File: config.mk
export PLATFORM = asap7
export DESIGN_NAME = opendap_swd_dormant_sequencer
export DESIGN_NICKNAME = d
export VERILOG_FILES = /design/src/rtl/opendap_swd_dormant_sequencer.sv
export SDC_FILE = /design/constraint.sdc
export NUM_CORES = 1
export LEC_CHECK = 0
export ABC_AREA = 1
export ABC_CLOCK_PERIOD_IN_PS = 260
export BUFFER_PORTS_ARGS = -buffer_cell BUFx2_ASAP7_75t_R
export CORE_ASPECT_RATIO = 0.9
export CORE_MARGIN = 1.2
export CORE_UTILIZATION = 52
export CORNER = BC
export CTS_CLUSTER_DIAMETER = 20
export DETAILED_ROUTE_END_ITERATION = 8
export HOLD_SLACK_MARGIN = 12.0
export PLACE_DENSITY = 0.72
export SLEW_MARGIN = 10
export SYNTH_ARGS = -nofsm -noshare
export SYNTH_HDL_FRONTEND = slang
export SYNTH_SLANG_ARGS = --single-unit
File: constraint.sdc
# times in ps, capacitances in fF
create_clock -name clk -period 260 [get_ports clk]
set_clock_uncertainty 10 [all_clocks]
set_input_delay 13 -clock clk [delete_from_list [all_inputs] [get_ports clk]]
set_output_delay 13 -clock clk [all_outputs]
set_load 3 [all_outputs]
File: src/rtl/opendap_swd_dormant_sequencer.sv
// ---------------------------------------------------------------------------
// opendap_swd_dormant_sequencer
//
// Purpose:
//   Generates the SWDIO bit streams that move an SWD target between its
//   dormant and SWD states, and plain line resets. It handles three kinds of
//   sequence:
//     - line reset : RESET_HIGH_CYCLES ones, then two zeros
//     - wake       : WAKE_HIGH_CYCLES ones, the 128-bit selection alert,
//                    four zeros, the SWD activation code 8'b01011000 (MSB
//                    first), then a line reset
//     - sleep      : RESET_HIGH_CYCLES ones, then 16'b0011110111000111
//                    (MSB first)
//   A bit is consumed only on cycles where bit_en is high. All outputs are
//   registered, and they change only after a consumed bit.
//
// Configuration:
//   OPENDAP_DORMANT_SEQ_SLEEP_EN - when defined, cmd 2'b10 runs the
//   SWD-to-dormant sleep sequence. When undefined, cmd 2'b10 runs a line
//   reset and the S2D_SELECT logic is not built.
//
// Parameters:
//   RESET_HIGH_CYCLES - ones in each line reset (50..63)
//   WAKE_HIGH_CYCLES  - ones before the selection alert (8..63)
//
// Ports:
//   clk       in   host logic clock, all state on posedge
//   rst       in   asynchronous active-high reset
//   cmd_valid in   command request
//   cmd_ready out  sequencer idle; a command is accepted on cmd_valid && cmd_ready
//   cmd[1:0]  in   00/11 line reset, 01 wake, 10 sleep
//   bit_en    in   SWCLK tick; the current swdo bit goes to the target this cycle
//   swdo      out  SWDIO data
//   swdo_oe   out  SWDIO output enable
//   busy      out  sequence in progress
//   done      out  one-cycle pulse after the last bit is consumed
// ---------------------------------------------------------------------------
module opendap_swd_dormant_sequencer #(
  parameter int RESET_HIGH_CYCLES = 50,
  parameter int WAKE_HIGH_CYCLES  = 8
) (
  input  logic       clk,
  input  logic       rst,
  input  logic       cmd_valid,
  output logic       cmd_ready,
  input  logic [1:0] cmd,
  input  logic       bit_en,
  output logic       swdo,
  output logic       swdo_oe,
  output logic       busy,
  output logic       done
);

  typedef enum logic [2:0] {
    IDLE,
    HIGH_PRE,
    ALERT,
    POST_ALERT,
    SELECT,
    RST_HIGH,
    RST_LOW,
    S2D_SELECT
  } state_t;

  localparam logic [6:0] LFSR_INIT      = 7'b1001001;
  localparam logic [6:0] LFSR_TAPS      = 7'b1001011;
  localparam logic [7:0] SELECT_PATTERN = 8'b01011000;
  localparam logic [6:0] RST_HIGH_LAST  = 7'(RESET_HIGH_CYCLES - 1);
  localparam logic [6:0] WAKE_LAST      = 7'(WAKE_HIGH_CYCLES - 1);
  localparam logic [6:0] ALERT_LAST     = 7'd127;
  localparam logic [6:0] POST_LAST      = 7'd3;
  localparam logic [6:0] SELECT_LAST    = 7'd7;
  localparam logic [6:0] RST_LOW_LAST   = 7'd1;
`ifdef OPENDAP_DORMANT_SEQ_SLEEP_EN
  localparam logic [15:0] SLEEP_PATTERN = 16'b0011110111000111;
  localparam logic [6:0]  SLEEP_LAST    = 7'd15;
`endif

  state_t     state, state_next;
  logic [6:0] cnt, cnt_next;
  logic [6:0] lfsr, lfsr_next;
  logic       swdo_next;
`ifdef OPENDAP_DORMANT_SEQ_SLEEP_EN
  // Records whether the running RST_HIGH field belongs to a sleep sequence.
  // This chooses whether RST_HIGH is followed by RST_LOW or by S2D_SELECT.
  logic       sleep_seq, sleep_seq_next;
`endif

  assign cmd_ready = (state == IDLE);

  // State, field counter and alert LFSR. The outputs are registered from the
  // next-state values, so swdo always shows the bit for the field and index
  // that the state register holds.
  always_ff @(posedge clk or posedge rst) begin
    if (rst) begin
      state   <= IDLE;
      cnt     <= 7'd0;
      lfsr    <= LFSR_INIT;
      swdo    <= 1'b1;
      swdo_oe <= 1'b0;
      busy    <= 1'b0;
      done    <= 1'b0;
`ifdef OPENDAP_DORMANT_SEQ_SLEEP_EN
      sleep_seq <= 1'b0;
`endif
    end else begin
      state   <= state_next;
      cnt     <= cnt_next;
      lfsr    <= lfsr_next;
      swdo    <= swdo_next;
      swdo_oe <= (state_next != IDLE);
      busy    <= (state_next != IDLE);
      done    <= (state != IDLE) && (state_next == IDLE);
`ifdef OPENDAP_DORMANT_SEQ_SLEEP_EN
      sleep_seq <= sleep_seq_next;
`endif
    end
  end

  // Next-state logic. Each field loads cnt with (length - 1) when it is
  // entered and counts down on consumed bits. The bit_en that consumes the
  // bit at cnt == 0 moves to the following field, so the counter never wraps.
  always_comb begin
    state_next = state;
    cnt_next   = cnt;
    lfsr_next  = lfsr;
`ifdef OPENDAP_DORMANT_SEQ_SLEEP_EN
    sleep_seq_next = sleep_seq;
`endif
    if (state == IDLE) begin
      if (cmd_valid) begin
        case (cmd)
          2'b01: begin
            state_next = HIGH_PRE;
            cnt_next   = WAKE_LAST;
          end
`ifdef OPENDAP_DORMANT_SEQ_SLEEP_EN
          2'b10: begin
            state_next     = RST_HIGH;
            cnt_next       = RST_HIGH_LAST;
            sleep_seq_next = 1'b1;
          end
`endif
          default: begin
            state_next = RST_HIGH;
            cnt_next   = RST_HIGH_LAST;
`ifdef OPENDAP_DORMANT_SEQ_SLEEP_EN
            sleep_seq_next = 1'b0;
`endif
          end
        endcase
      end
    end else if (bit_en) begin
      // The first alert bit is a fixed 0 and does not come from the LFSR.
      // The LFSR advances only on the bits after that one.
      if ((state == ALERT) && (cnt != ALERT_LAST)) begin
        lfsr_next = {^(lfsr & LFSR_TAPS), lfsr[6:1]};
      end
      if (cnt != 7'd0) begin
        cnt_next = cnt - 7'd1;
      end else begin
        case (state)
          HIGH_PRE: begin
            state_next = ALERT;
            cnt_next   = ALERT_LAST;
            lfsr_next  = LFSR_INIT;
          end
          ALERT: begin
            state_next = POST_ALERT;
            cnt_next   = POST_LAST;
          end
          POST_ALERT: begin
            state_next = SELECT;
            cnt_next   = SELECT_LAST;
          end
          SELECT: begin
            state_next = RST_HIGH;
            cnt_next   = RST_HIGH_LAST;
          end
          RST_HIGH: begin
`ifdef OPENDAP_DORMANT_SEQ_SLEEP_EN
            if (sleep_seq) begin
              state_next = S2D_SELECT;
              cnt_next   = SLEEP_LAST;
            end else begin
              state_next = RST_LOW;
              cnt_next   = RST_LOW_LAST;
            end
`else
            state_next = RST_LOW;
            cnt_next   = RST_LOW_LAST;
`endif
          end
          default: begin
            state_next = IDLE;
            cnt_next   = 7'd0;
          end
        endcase
      end
    end
  end

  // Bit value for the field and index that the state register will hold
  // next. This is what swdo presents until that bit is consumed.
  always_comb begin
    swdo_next = 1'b1;
    case (state_next)
      HIGH_PRE, RST_HIGH: swdo_next = 1'b1;
      ALERT:              swdo_next = (cnt_next == ALERT_LAST) ? 1'b0 : lfsr_next[0];
      POST_ALERT,
      RST_LOW:            swdo_next = 1'b0;
      SELECT:             swdo_next = SELECT_PATTERN[cnt_next[2:0]];
`ifdef OPENDAP_DORMANT_SEQ_SLEEP_EN
      S2D_SELECT:         swdo_next = SLEEP_PATTERN[cnt_next[3:0]];
`endif
      default:            swdo_next = 1'b1;
    endcase
  end

endmodule

==> impl_results.md, run 1 <==
* Post-Route WL at 432 um
* Worst EP arrival at 254 ps
* Worst setup SP type: flop
* Fraction of layout cells with a size suffix above 1 at between 20% and 30%
* Initial DRC count at 31
* Post-CTS Setup Bufs at 0
* Max H-tree Level at 1
* Root buf cell: BUFx2
* Final setup viols at 0
* Hold_buf cts at 10
* Hold slack at 15.99 ps
* Final hold viol count at 0
* Top_reg_cell synth: DFFASRHQNx1
* Top cell type's share of synthesized area at a little under a third
* Clock share of power at under 10%
* Final WS setup at approximately 19 ps
* Pwr dens at approximately 29000 nW/um^2
* Detail Route M4 WL at approximately 27 um
* Post-synth cell types at 30
* Clk sinks at 20
* Core area at 44.60 sq um
* Clock Latency Late Sink at 36 ps
* Worst min path class: input port to flop
* Ys async rst share at 100.0%
* Sum Neg Setup Slack at 0 ps
* Peak VDD IR at a little over 0.008 V
* Critical path class: flop to flop
* Largest net degree at the start of global routing at 21
* Worst-margin pin slew at between 100 and 150 ps
* Status: finished clean
* Flop-to-flop setup slack at between 15 and 20 ps
* WL M3 at ~240 um
* Vias in the first global route at roughly 1700
* Hold Path Cell Cnt at 5
* Gate power share at a little under two thirds
* Overflow after GRT at 0
* Cell area after synthesis at approximately 25 sq um
* Global-route wire length before repair at 752 um
* DR DRC count at 0
* WL M2 at about 160 um
* RR Startpoint: cnt[3]
* CTS tree: built
* Clk buf depth at 2
* CTS clock-pin slew for the worst setup and hold paths at ~27 ps
* Post-route cell area at around 28 sq um
* Syn avg cell area at about 0.13 sq um
* Num ports at 11
* P&R area growth vs syn at 14.71%
* Psw at 0.3971 mW
* Synth top area cells: DFFASRHQNx1, NAND2x1, OAI21x1
* Fin nets at between 200 and 250
* Rel. slew slack at 57.85%
* CTS buffer count at 3
* Min Tclk post-route at 240.7 ps
* Cell count after synthesis at 196
* RSZ-0062 raised after global routing: false
* Post-cts sizing count at 0
* Worst EP required at 274 ps
* GRT Overall Usage at 6.780%
* Crit end category: flop
* Reg power frac at 29.1%
* Achievable Freq at approximately 4.2 GHz
* ANT cells at 0
* FP Rows at 23
* DP Wirelength at around 360 um
* Slew Viols, Final at 0
* Worst-path fanout max at 6
* Seq cells post-synth at 20
* Die X at roughly 9.6 um
* Commonest cells in the synthesized netlist: INVx1, NAND2x1, NOR2x1
* Placer Congestion at about 0.54
* Worst slack at placement at approximately 24 ps
* DIE AREA at approximately 86 sq um
* Leading area contributor after synthesis: DFFASRHQNx1
* Lkg Pwr at ~15 nW
* Period utilisation layout at ~90%
* Hold_sp: bit_en
* Die span in y at approximately 9 um
* Internal at ~0.41 mW
* Ys Warns at 1
* Top-count cell post-synth: INVx1
* Total power after layout at just over 0.8 mW
* Worst Reg-to-Reg Cells at 11
* Antenna Nets Post-Route at 0
* Switch share at between 40% and 50%
* IO buf count at 10
* Number of max-cap violations at 0
* Initial Utilization at a little under three fifths
* Worst R2R End: swdo
* Routed vias/inst at ~6
* Sequential area share after synthesis at 30.84%
* Via count at between 1500 and 2000
* Routed wire per std cell at approximately 1.5 um
* Placed Area at roughly 27 sq um
* DRT Pass-1 Iters at 3
* Hold EP: cnt[3]
[cell usage in the layout (no fill, tap or decap)]
| cell type | instances |
|---|---|
| NAND3x2 | 2 |
| AND3x1 | 5 |
| OAI21x1 | 17 |
| OR3x2 | 1 |
| AO21x1 | 3 |
| INVx3 | 3 |
| TIEHIx1 | 20 |
| NOR3x1 | 1 |
| INVx1 | 33 |
| XOR2x2 | 4 |
| NAND2x2 | 6 |
| AOI21x1 | 16 |
| NAND3x1 | 5 |
| OA211x2 | 4 |
| DFFASRHQNx1 | 20 |
| AO31x2 | 1 |
| AND2x2 | 4 |
| OA21x2 | 3 |
| BUFx3 | 7 |
| INVx4 | 1 |
| NOR2x1 | 21 |
| AND4x1 | 1 |
| NOR2x2 | 2 |
| NAND2x1 | 30 |
| BUFx2 | 23 |
| AO221x1 | 1 |
| AOI22x1 | 1 |
| INVx2 | 1 |
| OR3x1 | 1 |
[sequential cells by signal, summed over array words and instances, names as in the netlist]
register  count
lfsr          7
swdo          1
busy          1
done          1
state         3
cnt           7
[per-stage QoR]
step / cells / util [%]
after floorplan: 215 / -
after global placement: 269 / 60.93
after detailed placement: 269 / 60.93
after CTS: 283 / 63.22
after global routing: 283 / 63.22
final: 283 / 63.22
[worst max-delay path by stage]
stage	from	slack (ps)	end
after floorplan	cnt[4]	41	swdo
after global placement	cnt[3]	27	swdo
after detailed placement	cnt[3]	24	swdo
after CTS	cnt[3]	20	swdo
after global routing	cnt[3]	10	swdo
final	cnt[3]	19	swdo
[power by group through the flow]
| stage | Combinational [mW] | Clock [mW] | Sequential [mW] |
|---|---|---|---|
| after detailed placement | 0.504 | 0 | 0.239 |
| after CTS | 0.514 | 0.0589 | 0.235 |
| after floorplan | 0.472 | 0 | 0.228 |
| after global routing | 0.539 | 0.0619 | 0.238 |
| after global placement | 0.498 | 0 | 0.237 |
| final | 0.513 | 0.0579 | 0.234 |
[final cells by class]
cell class,instances,area [sq um]
fillers,240,16.40
multi-input cells,129,14.30
flip-flops and latches,20,7.582
repair buffers,27,2.070
inverters,37,1.735
well taps,46,1.341
tie cells,20,0.8748
clock buffers,3,0.2187
clock inverters,1,0.07290
[layer usage]
layer / share of wire, % / vias to the layer above / GRT usage [%]
M7: 0 / - / 0
M6: 0 / 0 / 0
M5: 2.5 / 0 / 1.905
M4: 6.3 / 12 / 1.410
M3: 55 / 84 / 14.66
M2: 36 / 943 / 14.70
M1: - / 671 / -
[worst max-delay path: stages (launching register included)]
cell and delay (ps):
DFFASRHQNx1 62, NAND2x2 19, NOR2x2 19, NAND2x2 26, INVx3 12, NAND2x1 12, AOI21x1 16, INVx3 9
AOI21x1 9, NOR2x1 10, NOR2x1 10, NAND2x1 10
[kinds of logic after synthesis]
kind of cell | Yosys count | share of synthesized area, %
buffers and inverters | 46 | 10.79
and+or+nand+nor | 79 | 33.57
DFF | 20 | 30.84
xor gates and xnor gates | 4 | 2.610
AOI/OAI and AO/OA | 46 | 22.00
other | 1 | 0.1779
Power figures use the tool's default switching activity.
==> inputs of run 2 (changes only) <==
--- a/config.mk
+++ b/config.mk
@@ -8,7 +8,6 @@
 export ABC_AREA = 1
 export ABC_CLOCK_PERIOD_IN_PS = 260
 export BUFFER_PORTS_ARGS = -buffer_cell BUFx2_ASAP7_75t_R
-export CORE_ASPECT_RATIO = 0.9
 export CORE_MARGIN = 1.2
 export CORE_UTILIZATION = 52
 export CORNER = BC
==> impl_results.md, run 2 (synthesized netlist as in run 1, its figures left out) <==
* Initial DRC count at 13
* Clk buf depth at 2
* Worst EP arrival at between 200 and 300 ps
* Fillers at between 200 and 250
* Num ports at 11
* GRT Overall Usage at 6.263%
* Rel. slew slack at between 50% and 60%
* Placer Congestion at ~0.51
* Clk sinks at 20
* Final hold viol count at 0
* Post-CTS Setup Bufs at 0
* Critical path class: flop to flop
* CTS clock-pin slew for the worst setup and hold paths at 25 ps
* DP Wirelength at about 340 um
* FP Rows at 24
* Die X at ~9.3 um
* Worst EP required at 273 ps
* Max H-tree Level at 1
* Largest net degree at the start of global routing at 21
* Gate power share at 62.7%
* Placed cells at 271
* Worst-margin pin slew at between 100 and 150 ps
* Fin nets at approximately 240
* CTS tree: built
* Via count at around 1700
* Routed vias/inst at 5.828
* Register area at 7.582 sq um
* Die span in y at 9.275 um
* Psw at between 0.3 and 0.4 mW
* Post-Route WL at a little over 400 um
* P&R area growth vs syn at 15.36%
* RSZ-0062 raised after global routing: false
* Global-route wire length before repair at 722 um
* Switch share at between 40% and 50%
* Overflow after GRT at 0
* Reg power frac at 28.6%
* Worst setup SP type: flop
* Post-cts sizing count at 0
* Regs by FF count: cnt x7, lfsr x7, state x3
* Root buf cell: BUFx2
* DIE AREA at approximately 86 sq um
* Worst-path fanout max at 6
* Worst min path class: input port to flop
* IO buf count at 10
* Vias in the first global route at between 1500 and 2000
* DRT Pass-1 Iters at 4
* Lkg Pwr at around 15 nW
* Hold_buf cts at 10
* Fraction of layout cells with a size suffix above 1 at 26.16%
* Clock share of power at under 10%
* Most frequent cells in the layout: INVx1, NAND2x1, BUFx2
* Achievable Freq at between 4 and 5 GHz
* DR DRC count at 0
* Status: finished clean
* Slew Viols, Final at 0
* Pwr dens at 28830 nW/um^2
* ANT cells at 0
* Sum Neg Setup Slack at 0 ps
* Peak VDD IR at a little over 0.005 V
* Total power after layout at between 0.8 and 0.9 mW
* Clock Latency Late Sink at about 35 ps
* Core area at 44.09 sq um
* Antenna Nets Post-Route at 0
* Routed wire per std cell at about 1.4 um
* Internal at 0.4232 mW
* Initial Utilization at a little under three fifths
* Layout Cells excl Fill at 285
* Number of max-cap violations at 0
* Final setup viols at 0
* Commonest non-fill, non-tap cell in the layout: INVx1
* CTS buffer count at 3
* Crit end category: flop
* Min Tclk post-route at roughly 240 ps
* Multi-input logic area at about 14 sq um
* Period utilisation layout at 91.70%
## run 2: path summary, 6_finish.rpt
path / startpoint / end / slack (ps) / cells past startpoint
worst min-delay path: bit_en / cnt[3] / 18 / 5
worst max-delay path: cnt[3] / swdo / 22 / 11
worst max register to register: cnt[3] / swdo / 22 / 11
min in group asynchronous: rst / busy / 21 / 4
worst min register to register: lfsr[0] / lfsr[0] / 42 / 3
max in group asynchronous: rst / lfsr[6] / 166 / 4
## run 2: area by class of cell
| class | count | share of cell area (%) |
|---|---|---|
| repair buffers | 27 | 7.301 |
| multi-input cells | 129 | 50.44 |
| well taps | 48 | 4.936 |
| inverters | 37 | 6.118 |
| flip-flops and latches | 20 | 26.74 |
| clock buffers | 4 | 1.388 |
| tie cells | 20 | 3.085 |
## run 2: metal layers
layer	wire length (um)	global-route usage [%]	up-vias
M1	-	-	671
M2	155	13.60	916
M3	224	13.96	63
M4	23	1.032	11
M5	9	1.316	0
M6	0	0	0
M7	0	0	-
## run 2: critical path, stage by stage (launching register included)
cell	delay, ps
DFFASRHQNx1	62
NAND2x2	19
NOR2x2	19
NAND2x2	26
INVx3	11
NAND2x1	12
AOI21x1	16
INVx3	9
AOI21x1	9
NOR2x1	9
NOR2x1	10
NAND2x1	10
## run 2: power by group through the flow
| stage | Sequential (mW) | Clock, mW | Combinational [mW] |
|---|---|---|---|
| 3_5_place_dp | 0.238 | 0 | 0.503 |
| 3_3_place_gp | 0.237 | 0 | 0.499 |
| 4_1_cts | 0.234 | 0.0716 | 0.513 |
| 6_report | 0.234 | 0.0705 | 0.513 |
| 2_1_floorplan | 0.228 | 0 | 0.472 |
| 5_1_grt | 0.238 | 0.0741 | 0.539 |
## run 2: through the flow
stage          instance area, sq um  worst slack [ps]  hold slack (ps)  utilization [%]
2_1_floorplan                 25.41             40.55            12.81                -
3_5_place_dp                  27.24             25.95            38.40            61.77
3_3_place_gp                  27.24             27.03            37.66            61.77
5_1_grt                       28.36             11.15            18.37            64.32
6_report                      28.36             21.57            18.13            64.32
4_1_cts                       28.36             21.86            17.00            64.32
